`config.mk`:
```
export PLATFORM = asap7
export DESIGN_NAME = eau_tx
export DESIGN_NICKNAME = d
export VERILOG_FILES = /design/src/rtl/eau_tx.sv
export SDC_FILE = /design/constraint.sdc
export NUM_CORES = 1
export LEC_CHECK = 0
export BUFFER_PORTS_ARGS = -buffer_cell BUFx4_ASAP7_75t_R
export CAP_MARGIN = 20
export CORE_MARGIN = 1.2
export CORE_UTILIZATION = 45
export CORNER = BC
export CTS_BUF_LIST = BUFx16f_ASAP7_75t_R
export DETAILED_ROUTE_END_ITERATION = 8
export PLACE_DENSITY = 0.76
export SLEW_MARGIN = 20
export SYNTH_ARGS = -nofsm -noshare
export SYNTH_HDL_FRONTEND = slang
export SYNTH_SLANG_ARGS = --single-unit
```
`constraint.sdc`:
```
# times in ps, capacitances in fF
create_clock -name clk -period 130 [get_ports clk]
set_input_delay 6.5 -clock clk [delete_from_list [all_inputs] [get_ports clk]]
set_output_delay 6.5 -clock clk [all_outputs]
set_load 1 [all_outputs]
```
`src/rtl/eau_tx.sv`:
```
// eau_tx: serialises one NBYTES-wide word onto an 8-bit valid/ready bus; optional EAU_TX_REPEAT_EN adds rep.
// Latency: first byte valid 1 cycle after ld; one byte per cycle while ready=1; done pulses after the final byte.
// Backpressure: ready=0 holds q/last/index indefinitely; ld (and rep) are ignored while busy.
module eau_tx #(
    parameter int NBYTES    = 2,
    parameter bit MSB_FIRST = 1'b0
) (
    input  logic                  clk,
    input  logic                  rst,
    input  logic [8*NBYTES-1:0]   d,
    input  logic                  ld,
`ifdef EAU_TX_REPEAT_EN
    input  logic                  rep,
`endif
    output logic [7:0]            q,
    output logic                  valid,
    input  logic                  ready,
    output logic                  last,
    output logic                  busy,
    output logic                  done
);

    localparam int                  IW      = (NBYTES > 1) ? $clog2(NBYTES) : 1;
    localparam logic [IW-1:0]       LASTIDX = IW'(NBYTES - 1);
    localparam logic [IW-1:0]       IDX_ONE = IW'(1);
    localparam logic [8*NBYTES-1:0] WORD_ONE = (8*NBYTES)'(1);

    localparam logic [0:0] IDLE = 1'b0;
    localparam logic [0:0] SEND = 1'b1;

    logic [0:0]          state;
    logic [8*NBYTES-1:0] word;
    logic [IW-1:0]       idx;
    logic [IW-1:0]       sel;
    logic                start;
    logic [8*NBYTES-1:0] next_word;

    always_comb begin
        start     = 1'b0;
        next_word = d;
        if (state == IDLE) begin
            if (ld) begin
                start = 1'b1;
`ifdef EAU_TX_REPEAT_EN
            end else if (rep) begin
                // the word register keeps the last word sent, so repeat is just +1
                start     = 1'b1;
                next_word = word + WORD_ONE;
`endif
            end
        end
    end

    always_ff @(posedge clk) begin
        if (!rst) begin
            state <= IDLE;
            word  <= '0;
            idx   <= '0;
            done  <= 1'b0;
        end else begin
            done <= 1'b0;
            case (state)
                IDLE: begin
                    if (start) begin
                        state <= SEND;
                        word  <= next_word;
                        idx   <= '0;
                    end
                end
                SEND: begin
                    if (ready) begin
                        if (idx == LASTIDX) begin
                            state <= IDLE;
                            done  <= 1'b1;
                        end else begin
                            idx <= idx + IDX_ONE;
                        end
                    end
                end
                default: state <= IDLE;
            endcase
        end
    end

    assign sel = MSB_FIRST ? (LASTIDX - idx) : idx;

    // idx is left on the final byte after a word, so q keeps its last value in IDLE
    always_comb begin
        q = 8'h00;
        for (int i = 0; i < NBYTES; i++) begin
            if (sel == IW'(i)) q = word[8*i +: 8];
        end
    end

    assign valid = (state == SEND);
    assign busy  = (state == SEND);
    assign last  = valid && (idx == LASTIDX);

endmodule

```
`asap7_excerpts/config.mk`:
```
# Some lines of asap7/config.mk
# The design's config.mk overrides what is set with ?=.
export DONT_USE_CELLS          = *x1p*_ASAP7* *xp*_ASAP7*
export DONT_USE_CELLS          += SDF* ICG*
export IO_PLACER_H             ?= M4
export IO_PLACER_V             ?= M5
export MIN_ROUTING_LAYER       ?= M2
export MIN_CLK_ROUTING_LAYER   ?= M4
export MAX_ROUTING_LAYER       ?= M7
```
`asap7_excerpts/tech.lef`:
```
# Some lines of asap7/lef/asap7_tech_1x_201209.lef
LAYER M1
  TYPE ROUTING ;
  DIRECTION VERTICAL ;
  PITCH 0.036 ;
  WIDTH 0.018 ;
END M1
LAYER M2
  TYPE ROUTING ;
  DIRECTION HORIZONTAL ;
  WIDTH 0.018 ;
  PITCH 0.045 0.036 ;
END M2
LAYER M3
  TYPE ROUTING ;
  DIRECTION VERTICAL ;
  PITCH 0.036 ;
  WIDTH 0.018 ;
END M3
LAYER M4
  TYPE ROUTING ;
  DIRECTION HORIZONTAL ;
  PITCH 0.048 ;
  WIDTH 0.024 ;
END M4
LAYER M5
  TYPE ROUTING ;
  DIRECTION VERTICAL ;
  PITCH 0.048 ;
  WIDTH 0.024 ;
END M5
LAYER M6
  TYPE ROUTING ;
  DIRECTION HORIZONTAL ;
  PITCH 0.064 ;
  WIDTH 0.032 ;
END M6
LAYER M7
  TYPE ROUTING ;
  DIRECTION VERTICAL ;
  PITCH 0.064 ;
  WIDTH 0.032 ;
  TYPE ROUTING ;
  DIRECTION VERTICAL ;
END M7
# Some lines of asap7/lef/asap7sc7p5t_28_R_1x_220121a.lef
SITE asap7sc7p5t
  CLASS CORE ;
  SIZE 0.054 BY 0.270 ;
END asap7sc7p5t
```
`asap7_excerpts/setRC.tcl`:
```
# Some lines of asap7/setRC.tcl
# kohm/um and fF/um, for estimates until the routed wires are extracted.
set_layer_rc -layer M2 -resistance 4.62311E-02 -capacitance 1.84542E-01
set_layer_rc -layer M3 -resistance 3.63251E-02 -capacitance 1.53955E-01
set_layer_rc -layer M4 -resistance 2.03083E-02 -capacitance 1.89434E-01
set_layer_rc -layer M5 -resistance 1.93005E-02 -capacitance 1.71593E-01
set_layer_rc -layer M6 -resistance 1.18619E-02 -capacitance 1.76146E-01
set_layer_rc -layer M7 -resistance 1.25311E-02 -capacitance 1.47030E-01
set_wire_rc -signal -resistance 3.23151E-02 -capacitance 1.73323E-01
set_wire_rc -clock -resistance 5.13971E-02 -capacitance 1.44549E-01
```
`asap7_excerpts/cells.lib`:
```
/* An excerpt, not the whole library; the values are those that the flow read. Cells: for some kinds
   of gate, the type with the most instances after synthesis of run 1. Some cells of the worst setup
   path after synthesis of run 1 are included. Some of that path's arcs have their delay table, with
   only the index points near the path's slews and loads. Of an arc's conditions, only those that
   set its delay on the path are kept. The other tables are samples, cut to their first index
   points. Units and nominal conditions, the same in each file, are given once. Everything else is
   left out. */
/* asap7/lib/NLDM/asap7sc7p5t_INVBUF_RVT_FF_nldm_220122.lib.gz */
library (asap7sc7p5t_INVBUF_RVT_FF_nldm_211120) {
  delay_model : table_lookup;
  capacitive_load_unit (1,ff);
  leakage_power_unit : "1pW";
  time_unit : "1ps";
  voltage_unit : "1V";
  nom_temperature : 0;
  nom_voltage : 0.77;
  operating_conditions (PVT_0P77V_0C) {
    process : 1;
    temperature : 0;
    voltage : 0.77;
  }
  lu_table_template (delay_template_7x7_x1) {
    variable_1 : input_net_transition;
    variable_2 : total_output_net_capacitance;
  }
  cell (BUFx6f_ASAP7_75t_R) {
    area : 0.1458;
    pin (Y) {
      direction : output;
      function : "A";
      timing () {
        related_pin : "A";
        timing_sense : positive_unate;
        timing_type : combinational;
        cell_rise (delay_template_7x7_x1) {
          index_1 ("20, 40, 80");
          index_2 ("2.88, 5.76, 11.52, 23.04");
          values ( \
            "15.2904, 17.0001, 19.9247, 25.3504", \
            "18.7636, 20.5212, 23.5191, 28.9429", \
            "23.2679, 25.1298, 28.2278, 33.6601" \
          );
        }
      }
    }
    pin (A) {
      direction : input;
      capacitance : 1.33316;
    }
  }
}
/* asap7/lib/NLDM/asap7sc7p5t_OA_RVT_FF_nldm_211120.lib.gz */
library (asap7sc7p5t_OA_RVT_FF_nldm_211120) {
  lu_table_template (delay_template_7x7_x1) {
    variable_1 : input_net_transition;
    variable_2 : total_output_net_capacitance;
  }
  cell (OA211x2_ASAP7_75t_R) {
    area : 0.11664;
    leakage_power () {
      value : 109.87;
    }
    pin (Y) {
      direction : output;
      function : "(A1 * B * C) + (A2 * B * C)";
      timing () {
        related_pin : "B";
        timing_sense : positive_unate;
        timing_type : combinational;
        when : "(A1 * A2 * C)";
        cell_fall (delay_template_7x7_x1) {
          index_1 ("5, 10, 20");
          index_2 ("1.44, 2.88");
          values ( \
            "25.5709, 28.4498", \
            "27.1545, 30.0301", \
            "30.2822, 33.1619" \
          );
        }
      }
    }
    pin (A1) {
      direction : input;
      capacitance : 0.541166;
    }
    pin (A2) {
      direction : input;
      capacitance : 0.570419;
    }
    pin (B) {
      direction : input;
      capacitance : 0.437017;
    }
    pin (C) {
      direction : input;
      capacitance : 0.447261;
    }
  }
}
/* asap7/lib/NLDM/asap7sc7p5t_SIMPLE_RVT_FF_nldm_211120.lib.gz */
library (asap7sc7p5t_SIMPLE_RVT_FF_nldm_250407) {
  lu_table_template (delay_template_7x7) {
    variable_1 : input_net_transition;
    variable_2 : total_output_net_capacitance;
  }
  cell (AND2x2_ASAP7_75t_R) {
    area : 0.08748;
    cell_leakage_power : 91.3895;
    leakage_power () {
      value : 91.3895;
    }
    pin (Y) {
      direction : output;
      function : "(A * B)";
    }
    pin (A) {
      direction : input;
      capacitance : 0.565527;
    }
    pin (B) {
      direction : input;
      capacitance : 0.577011;
    }
  }
  cell (NAND2x1_ASAP7_75t_R) {
    area : 0.08748;
    cell_leakage_power : 73.0228;
    leakage_power () {
      value : 73.0228;
    }
    pin (Y) {
      direction : output;
      function : "(!A) + (!B)";
      timing () {
        related_pin : "B";
        timing_sense : negative_unate;
        timing_type : combinational;
        cell_fall (delay_template_7x7) {
          index_1 ("10, 20");
          index_2 ("0.72, 1.44");
          values ( \
            "6.2146, 8.04685", \
            "7.52647, 9.95867" \
          );
        }
      }
    }
    pin (A) {
      direction : input;
      capacitance : 1.07898;
    }
    pin (B) {
      direction : input;
      capacitance : 1.08055;
    }
  }
}
/* asap7/lib/NLDM/asap7sc7p5t_SEQ_RVT_FF_nldm_220123.lib */
library (asap7sc7p5t_SEQ_RVT_FF_nldm_220123) {
  lu_table_template (delay_template_7x7) {
    variable_1 : input_net_transition;
    variable_2 : total_output_net_capacitance;
  }
  power_lut_template (passive_power_template_7x1) {
    variable_1 : input_transition_time;
  }
  cell (DFFHQNx1_ASAP7_75t_R) {
    area : 0.2916;
    leakage_power () {
      value : 150.698;
    }
    pin (QN) {
      direction : output;
      function : "IQN";
      timing () {
        related_pin : "CLK";
        timing_sense : non_unate;
        timing_type : rising_edge;
        cell_fall (delay_template_7x7) {
          index_1 ("5, 10, 20");
          index_2 ("2.88, 5.76, 11.52");
          values ( \
            "41.5655, 50.4255, 65.2031", \
            "43.095, 51.954, 66.7169", \
            "45.8049, 54.6668, 69.46" \
          );
        }
      }
    }
    pin (CLK) {
      direction : input;
      capacitance : 0.52201;
      internal_power () {
        when : "(!D * !QN)";
        fall_power (passive_power_template_7x1) {
          index_1 ("5, 10, 20");
          values ( \
            "0.729938, 0.724046, 0.718802" \
          );
        }
      }
    }
    pin (D) {
      direction : input;
      capacitance : 0.62135;
    }
    ff (IQN,IQNN) {
      clocked_on : "CLK";
      next_state : "!D";
    }
  }
}
```
# Word level (Yosys, flattened, before mapping)
# Index checks and enable logic that the tools add are counted.
word_totals:
  regBits: 19
classes:
  reduce_logical: 4
  n_addsub: 1
  bitwise_logic: 1
  eq_ne: 2
  mux: 12
op_table:
  columns: ["operator", "n"]
  rows:
  - ["$mux 1", 9]
  - ["$mux 8", 1]
  - ["$ne 2x2->1 const B", 2]
  - ["$pmux 1 s2", 2]
  - ["$reduce_and 2->1", 2]
  - ["$reduce_and 3->1", 1]
  - ["$add 1x1->1 const B", 1]
  - ["$logic_and 1x1->1", 1]
  - ["$not 1->1", 1]

# Depth between registers and ports, before layout
# Gate-level depths: netlist of run 1.
depth:
  word_depth: 4
  depth_mapped: 4
  mapped_depth_nobuf: 3

# Least setup slack after synthesis of run 1
# No wires, ideal clock.
synth_timing:
  path_kind: "reg2reg"
  from: "register state (netlist: busy)"
  to: "register word[12]"
  period_less_slack_ps: 132.9
  arrival_time_ps: 122.8
  setup_time_ps: 10.1
  setup_slack_ps: -2.9
  required_time_ps: 119.9
  stages_incl_launch_ff: 5
  path_cell_list: "DFFHQNx1 > NAND2x2 > BUFx6f > NAND2x1 > OA211x2"
synth_between:
  elab_chain_cells: 2
  elab_cells_between_ends: 3
  cone_classes: "1 x mux; 1 x bitwise; 1 x reduce/logical"
synth_rtl:
  columns: ["item", "line_no", "source"]
  rows:
  - ["start: declaration", "31", "logic [0:0] state;"]
  - ["start signal: assignment", "56", "state <= IDLE;"]
  - ["start signal: assignment", "65", "state <= SEND;"]
  - ["start signal: assignment", "73", "state <= IDLE;"]
  - ["$mux 1 or $not 1->1 (tied branches)", null, null]
  - ["$reduce_and 2->1 (no source line) *", null, null]
  - ["end signal: assignment", "66", "word <= next_word;"]
  - ["end: declaration", "32", "logic [8*NBYTES-1:0] word;"]
# Mark *: on every way between the ends. The rest lies on a longest branch, timed or not.
# A chain may end at the register's enable or synchronous reset.

# Final worst setup path of run 1
layout_timing:
  from: "register idx"
  to: "output q[0]"
layout_between:
  elab_chain_cells: 1
layout_rtl:
  columns: ["item", "line_no", "source"]
  rows:
  - ["start: declaration", "33", "logic [IW-1:0] idx;"]
  - ["start signal: assignment", "76", "idx <= idx + IDX_ONE;"]
  - ["$mux 8", "91", "if (sel == IW'(i)) q = word[8*i +: 8];"]
  - ["end: declaration", "15", "output logic [7:0] q,"]
# Every way passes these cells.

# The excerpt's cells in the synthesized netlist of run 1
synth_cells_by_type:
  columns: ["cell_type", "n", "total_area_um2"]
  rows:
  - ["DFFHQNx1", 19, 5.540]
  - ["OA211x2", 17, 1.983]
  - ["NAND2x1", 17, 1.487]
  - ["AND2x2", 9, 0.787]
  - ["BUFx6f", 1, 0.146]
  - ["types not in the excerpt (11)", 21, 2.289]
  - ["total", 84, 12.233]

# Cell delays on the worst setup path before layout of run 1
# No wires, ideal clock.
synth_launch:
  path_kind: "reg2reg"
  launch_clock_arrival_ps: 0.0
synth_path_arcs:
  columns: ["cell_type", "arc", "edges", "input_transition_ps", "fanout", "output_load_fF", "cell_delay_ps", "out_arrival_ps"]
  rows:
  - ["DFFHQNx1", "CLK to QN", "rise to fall", 0.0, 3, 4.94, 46.4, 46.4]
  - ["NAND2x2", "A to Y", "fall to rise", 34.4, 6, 7.87, 26.2, 72.6]
  - ["BUFx6f", "A to Y", "rise to rise", 33.5, 10, 7.14, 20.1, 92.7]
  - ["NAND2x1", "B to Y", "rise to fall", 11.3, 1, 0.43, 5.6, 98.3]
  - ["OA211x2", "B to Y", "fall to fall", 6.9, 1, 0.62, 24.5, 122.8]
synth_capture:
  arrival_time_ps: 122.8
  required_time_ps: 119.9
  setup_slack_ps: -2.9

==> results.toml, run 1 <==
[timing]
timing.setup.tns_ps = -35.20
finalClockSkew_ps = 0.8754
worst_pin_slew_ps = 25.71
slew_viol_final = 0
post-route-period-util_pct = 104.1
rsz0062_at_grt = "true"
max_clock_freq_mhz = 7391
fin_ws_ps = -5.295
slew_headroom_pct = 91.96
timing.final.crit_period_ps = 135.3
setup_viol = 8
finalHoldViolations = 0

[logic_synthesis]
synth_flop_cell = "DFFHQNx1"
synth_most_common_cell = "DFFHQNx1"
yosysUniqueCellTypes = 16
synth_area_um2 = 12.23
yosysTopAreaCell = "DFFHQNx1"
syn_avg_cell_area_um2 = 0.1456
syn_nets = 104
synth_common_cells = "DFFHQNx1, NAND2x1, OA211x2"
ys_seq_area_share_pct = 45.29
async_reset_ff_share_pct = 0
ys_ff_latch = 19
synthTopCellsByArea = "DFFHQNx1, OA211x2, NAND2x1, AOI21x1, AND2x2"
netlist_instances = 84
synth_warnings = 1
yosysTopAreaCellShare_pct = 45.29

[clock_network]
cts_htree_levels = 1
clock_sinks = 19
clk_path_buf_depth = 2
cts.clk_slew.worst_paths_ps = 8
cts_tree = "done"
cts_buffers = 3
cts_root_buf = "BUFx16f"
clk_latency_ps = 28

[floorplan]
die_area_um2 = 57.96
core_area_um2 = 24.93
die_y_um = 7.613
fp.dieW_um = 7.613
num_io_pins = 32
start_util_pct = 49.07
rows = 18

[outcome]
violations = "setup timing"
outcome = "complete, but fails checks"

[setup_path]
cp_slowest_stage_delay_ps = 36
critPathCaptureType = "primary output"
cp_slowest_cell = "DFFHQNx1"
critPathBufInv = 2
critPathTopFamily = "buffers and inverters"
crit_type = "register to primary output"
arrival_ps = 129
crit_chain = "BUFx6f > AND2x2 > AOI21x1 > BUFx4"
reg2regPathDepth = 5
reg2reg_from = "busy"
cp.required_ps = 124
r2r-end = "word[13]"
cp_max_fo = 10
critical_path.startpoint_type = "register"
r2r_slack_ps = 4

[worst_hold_path]
holdCritPathClass = "input pin to register"
hold_start = "d[12]"
min_to = "word[12]"
holdPathStages = 2

[placement]
place_ws_ps = 10.13
gp_congestion = 0.4782
place_hpwl_um = 168
port_buffers = 31
dp.cells = 149

[power_and_ir_drop]
p_per_area_mw_per_mm2 = 39180
combPwrFrac_pct = 19.7
power_frac_clock_pct = 43.4
vdd_drop_max_mv = 22.04
leakage_nw = 11.76
p_total_uw = 693.0
p_seq_share_pct = 36.9
switchingPower_uw = 150.4
p_int_uw = 542.6
p_sw_share_pct = 21.70

[detailed_routing]
drt-initial-drc-count = 26
wirelength_um = 224
drc = 0
viasPerCell = 5.494
wire_per_inst_um = 1.436
drtPass1Iterations = 2
ant_nets = 0
vias = 857

[layout]
stdcell_count = 156
num-fill-cells = 137
drive_above_1_share_pct = 61.67
fin_util_pct = 70.94
nets = 141
area_growth_pct = 44.57
diodes = 0

[global_routing]
grt_pass1_vias = 886
overflow = 0
grt_pass1_wl_um = 378
grt_max_degree = 21
grt_usage_pct = 5.034

[run]
maxCapViolCount = 0
==> what timing repair did <==
action | 4_1_cts | 5_1_grt
endpoints found under the setup margin | 10 | 10
hold buffers | 1 | 0
resized for setup | 0 | 3
hold endpoints to repair | 1 | 0
setup buffers | 1 | 1
==> layout by cell type, fill, tap and decap left out <==
master	n
AND2x2	9
BUFx6f	6
INVx2	2
AOI21x1	8
BUFx16f	3
INVx1	1
AO32x1	1
BUFx2	1
INVx4	1
BUFx4	30
NOR2x2	1
OA211x2	17
BUFx3	2
NAND2x1	17
NAND2x2	1
AND3x1	1
DFFHQNx1	18
DFFHQNx2	1
==> worst max-delay path by stage <==
stage          startpoint  endpoint  depth (start not counted)
6_report              idx      q[0]                          4
5_1_grt               idx      q[1]                          4
4_1_cts               idx      q[1]                          4
3_5_place_dp         busy  word[13]                          4
3_3_place_gp         busy  word[14]                          4
2_1_floorplan        busy  word[12]                          4
==> metrics by stage <==
step / area, µm² / hold slack, ps
after floorplan: 12.25 / 5.962
after global placement: 16.30 / 25.22
after detailed placement: 16.30 / 25.33
after CTS: 17.48 / 4.476
after global routing: 17.69 / 3.271
final: 17.69 / 4.551
==> layout make-up <==
class | instances | area (µm²) | area share, %
clock inverter | 1 | 0.05832 | 0.3298
clock buffer | 3 | 0.9623 | 5.441
inverter | 3 | 0.1895 | 1.072
tap | 36 | 1.050 | 5.936
multi-input combinational | 55 | 5.686 | 32.15
timing repair buffer | 39 | 4.184 | 23.66
sequential | 19 | 5.555 | 31.41
==> cells by family after synthesis <==
group / synth area share [%]
AO/OA/AOI/OAI: 24.79
flip-flops: 45.29
buffers and inverters: 8.224
AND/OR/NAND/NOR: 21.69
==> power groups by stage <==
stage / combinational (mW) / sequential, mW / clock (mW)
6_report: 0.136 / 0.256 / 0.301
5_1_grt: 0.143 / 0.257 / 0.311
4_1_cts: 0.135 / 0.256 / 0.303
3_5_place_dp: 0.132 / 0.261 / 0
3_3_place_gp: 0.131 / 0.260 / 0
2_1_floorplan: 0.0819 / 0.260 / 0
==> per-layer routing <==
metal | share of wire (%) | global-route usage, % | up-vias | routed length (µm)
M7 | 0 | 0 | - | 0
M6 | 0 | 0 | 0 | 0
M5 | 8.0 | 2.820 | 0 | 18
M4 | 9.8 | 2.541 | 23 | 22
M3 | 44 | 9.353 | 43 | 99
M2 | 37 | 10.15 | 432 | 82
M1 | - | - | 359 | -
==> sequential cells by signal, summed over array words and instances (netlist names) <==
name / count
busy: 1
done: 1
word: 16
idx: 1
(Power assumes the default switching activity.)
==> run 2, diff against run 1 <==
--- a/config.mk
+++ b/config.mk
@@ -10,7 +10,7 @@
 export CORE_MARGIN = 1.2
 export CORE_UTILIZATION = 45
 export CORNER = BC
-export CTS_BUF_LIST = BUFx16f_ASAP7_75t_R
+export CTS_CLUSTER_SIZE = 10
 export DETAILED_ROUTE_END_ITERATION = 8
 export PLACE_DENSITY = 0.76
 export SLEW_MARGIN = 20
==> results.toml, run 2 (synthesis results as in run 1) <==
[layout]
drive_above_1_share_pct = 67.14
largest-register = "word"
nets = 161
layout_common_cells = "BUFx4, BUFx2, DFFHQNx1"
register_area_um2 = 5.555
largest_reg_flops = 16
area_growth_pct = 52.20
layout_commonest_cell = "BUFx4"
multiInputGateArea_um2 = 5.686
diodes = 0
num-fill-cells = 137
final_cell_area_um2 = 18.62

[floorplan]
core_area_um2 = 24.93
die_area_um2 = 57.96
fp.dieW_um = 7.613
start_util_pct = 49.07
rows = 18
num_io_pins = 32
die_y_um = 7.613

[outcome]
outcome = "complete, but fails checks"
violations = "setup timing"

[setup_path]
critical_path.startpoint_type = "register"
critPathTopFamily = "flip-flops"
arrival_ps = 138
r2r_slack_ps = 2
crit_type = "register to primary output"
critPathCaptureType = "primary output"
crit_chain = "BUFx6f > AND2x2 > AOI21x1 > BUFx4"
cp.required_ps = 124
critPathBufInv = 2
cp_max_fo = 10
cp_slowest_stage_delay_ps = 40
cp_slowest_cell = "DFFHQNx1"

[timing]
worst_pin_slew_ps = 26.01
post-route-period-util_pct = 111.5
slew_viol_final = 0
max_clock_freq_mhz = 6900
rsz0062_at_grt = "true"
fin_ws_ps = -14.93
timing.final.crit_period_ps = 144.9
finalHoldViolations = 0
hold_slack_ps = 5.895
slew_headroom_pct = 91.87
finalClockSkew_ps = 2.169
setup_viol = 9
timing.setup.tns_ps = -126.3

[clock_network]
cts_tree = "done"
cts_htree_levels = 1
clk_path_buf_depth = 2
cts_buffers = 3
cts.clk_slew.worst_paths_ps = 24
cts_root_buf = "BUFx2"
clock_sinks = 19
clk_latency_ps = 34

[global_routing]
grt_pass1_vias = 973
grt_usage_pct = 5.403
grt_max_degree = 21
grt_pass1_wl_um = 403
overflow = 0

[detailed_routing]
m2_length_um = 90
wl_m4_um = 20
wire_per_inst_um = 1.369
vias = 954
wirelength_um = 241
drc = 0
drt-initial-drc-count = 21
viasPerCell = 5.420
drtPass1Iterations = 2
dr_wl_m3_um = 106
ant_nets = 0

[placement]
place_ws_ps = 10.13
place_area_um2 = 16.30
port_buffers = 31
gp_congestion = 0.4782
place_hpwl_um = 168

[run]
maxCapViolCount = 0

[worst_hold_path]
holdCritPathClass = "input pin to register"

[power_and_ir_drop]
leakage_nw = 11.98
p_per_area_mw_per_mm2 = 29850
vdd_drop_max_mv = 14.11
-- run 2: changes by cell type in the layout (fill, tap and decap cells not counted), sizes merged --
cell  before  now
BUF       42   63
INV        4    3
-- run 2: final cells by class --
class | instances | area share, %
multi-input combinational | 55 | 30.54
timing repair buffer | 59 | 30.38
sequential | 19 | 29.84
tap | 36 | 5.638
clock buffer | 4 | 2.428
inverter | 3 | 1.175
-- run 2: where the power goes --
group	internal (mW)	leakage [nW]	switching (mW)	total (mW)
registers	0.239	3.10	0.0126	0.252
clock network	0.0833	0.359	0.0702	0.154
logic	0.0966	8.52	0.0538	0.150
-- run 2: timing repair --
item                                   CTS  global route
setup buffers                            1             2
gates resized for setup                  2             5
endpoints found under the hold margin   19             0
hold buffers                            20             0
setup endpoints to repair               11            11
-- run 2: metal layers --
metal  vias up  track usage, %  part of all wire [%]
M1         399               -                     -
M6           0               0                     0
M3          45           10.17                    44
M7           -               0                     0
M5           0           3.832                    10
M2         488           10.59                    37
M4          22           2.117                   8.3
-- run 2: metrics by stage --
step / utilization [%] / std cells / total power [mW]
CTS: 73.51 / 174 / 0.5533
floorplan: - / 84 / 0.3421
detailed placement: 65.38 / 149 / 0.3923
global placement: 65.38 / 149 / 0.3916
finish: 74.68 / 176 / 0.5558
global route: 74.68 / 176 / 0.5717
-- run 2: final timing paths --
path | startpoint | endpoint | cells past startpoint
worst min-delay path | rst | idx | 2
worst max register to register | busy | word[13] | 5
worst min register to register | word[3] | word[3] | 2
worst max-delay path | idx | q[1] | 4
==> run 3, diff against run 2 <==
--- a/config.mk
+++ b/config.mk
@@ -5,6 +5,7 @@
 export SDC_FILE = /design/constraint.sdc
 export NUM_CORES = 1
 export LEC_CHECK = 0
+export ABC_AREA = 1
 export BUFFER_PORTS_ARGS = -buffer_cell BUFx4_ASAP7_75t_R
 export CAP_MARGIN = 20
 export CORE_MARGIN = 1.2
@@ -12,7 +13,7 @@
 export CORNER = BC
 export CTS_CLUSTER_SIZE = 10
 export DETAILED_ROUTE_END_ITERATION = 8
-export PLACE_DENSITY = 0.76
+export PLACE_DENSITY = 0.72
 export SLEW_MARGIN = 20
 export SYNTH_ARGS = -nofsm -noshare
 export SYNTH_HDL_FRONTEND = slang
==> results.toml, run 3 <==
[logic_synthesis]
netlist_instances = 122
syn_nets = 142
yosysTopAreaCell = "DFFHQNx1"
yosysUniqueCellTypes = 17
synth_flop_cell = "DFFHQNx1"
async_reset_ff_share_pct = 0
synth_area_um2 = 17.55
synth_warnings = 1
ys_seq_area_share_pct = 31.56
synthTopCellsByArea = "DFFHQNx1, AOI21x1, NAND3x1, BUFx12f, INVx1"
synth_most_common_cell = "AOI21x1"
synth_common_cells = "AOI21x1, DFFHQNx1, INVx1"
syn_avg_cell_area_um2 = 0.1439
yosysTopAreaCellShare_pct = 31.56
ys_ff_latch = 19

[power_and_ir_drop]
p_per_area_mw_per_mm2 = 22280
leakage_nw = 14.97
p_total_uw = 531.1
vdd_drop_max_mv = 6.504

[timing]
hold_slack_ps = 3.186
setup_viol = 10
finalClockSkew_ps = 1.389
worst_pin_slew_ps = 81.23
timing.final.crit_period_ps = 150.9
finalHoldViolations = 0
slew_viol_final = 0
timing.setup.tns_ps = -164.3
rsz0062_at_grt = "true"
fin_ws_ps = -20.92
slew_headroom_pct = 74.62
max_clock_freq_mhz = 6626
post-route-period-util_pct = 116.1

[placement]
place_area_um2 = 20.21
place_hpwl_um = 209.3
gp_congestion = 0.4844
place_ws_ps = 12.41
dp.cells = 190
port_buffers = 31

[setup_path]
cp_slowest_stage_delay_ps = 48
r2r_slack_ps = 5
critical_path.startpoint_type = "register"
critPathTopFamily = "flip-flops"
r2r-end = "word[5]"
worstSetupPathDepth = 4
critPathBufInv = 2
crit_chain = "BUFx6f > AND2x4 > AOI21x1 > BUFx4f"
crit_type = "register to primary output"
reg2regPathDepth = 5
critPathLaunch = "idx"
cp_max_fo = 8
critPathCaptureType = "primary output"
arrival_ps = 144
critical_path.endpoint = "q[7]"
cp.required_ps = 124
cp_slowest_cell = "DFFHQNx1"
reg2reg_from = "busy"

[detailed_routing]
drc = 0
viasPerCell = 5.429
vias = 1216
wirelength_um = 309
drtPass1Iterations = 2
wire_per_inst_um = 1.379
drt-initial-drc-count = 37
ant_nets = 0

[outcome]
violations = "setup timing"
outcome = "complete, but fails checks"

[clock_network]
cts_tree = "done"
cts.clk_slew.worst_paths_ps = 23
cts_htree_levels = 1
clk_path_buf_depth = 2
cts_root_buf = "BUFx2"
clock_sinks = 19
clk_latency_ps = 33
cts_buffers = 3

[layout]
register_area_um2 = 5.540
nets = 201
final_cell_area_um2 = 23.84
drive_above_1_share_pct = 45.56
largest-register = "word"
stdcell_count = 224
diodes = 0
largest_reg_flops = 16
fin_util_pct = 65.19
layout_common_cells = "AOI21x1, BUFx2, BUFx4"
area_growth_pct = 35.80
num-fill-cells = 209
layout_commonest_cell = "AOI21x1"
multiInputGateArea_um2 = 9.171

[run]
maxCapViolCount = 0

[global_routing]
grt_usage_pct = 5.300
overflow = 0
grt_max_degree = 35
grt_pass1_vias = 1253
grt_pass1_wl_um = 519

[floorplan]
start_util_pct = 48.01
core_area_um2 = 36.57
die_area_um2 = 74.74
fp.dieW_um = 8.645
num_io_pins = 32
rows = 22
die_y_um = 8.645

[worst_hold_path]
holdCritPathClass = "input pin to register"
run 3: repair_timing:
| item | CTS | global route |
|---|---|---|
| setup endpoints to repair | 11 | 24 |
| endpoints found under the hold margin | 19 | 1 |
| gates resized for setup | 22 | 3 |
| setup buffers | 8 | 1 |
| hold buffers | 21 | 1 |
| pin swaps | 1 | 1 |
run 3: worst reg2reg max path, stage by stage, from the launching register on:
cell and delay [ps]:
DFFHQNx1 44, BUFx3 19, BUFx12f 18, AOI21x1 16, INVx1 9, AOI21x1 9
run 3: logic make-up after synthesis:
group	after synthesis	synth area share, %
flops	19	31.56
simple gates	27	20.18
buf+inv	32	19.19
compound gates	44	29.07
run 3: how the worst min path moves through the flow:
stage,startpoint,to,slack (ps),cells past startpoint
finish,d[0],word[0],3,4
global route,d[15],word[15],2,4
CTS,rst,done,0.5,3
detailed placement,ready,busy,22,2
global placement,ready,busy,22,2
floorplan,ready,busy,2,1
run 3: where the power goes:
group          switching, mW  internal (mW)  leakage, nW
clock                 0.0685         0.0412        0.174
sequential            0.0110          0.234         3.09
combinational         0.0816         0.0950         11.7
run 3: routing by layer:
metal  vias to the layer above  routed length (µm)  GRT usage, %  part of all wire (%)
M1                         511                   -             -                     -
M2                         625                 114         10.75                    37
M3                          54                 154         10.22                    50
M4                          26                  14         1.081                   4.5
M5                           0                  26         3.939                   8.4
M6                           0                   0             0                     0
M7                           -                   0             0                     0
run 3: layout make-up:
class,instances,share of cell area (%)
Timing Repair Buffer,65,27.28
Inverter,21,4.404
Clock buffer,4,1.223
Multi-Input combinational cell,71,38.47
Tap cell,44,5.382
Sequential cell,19,23.24
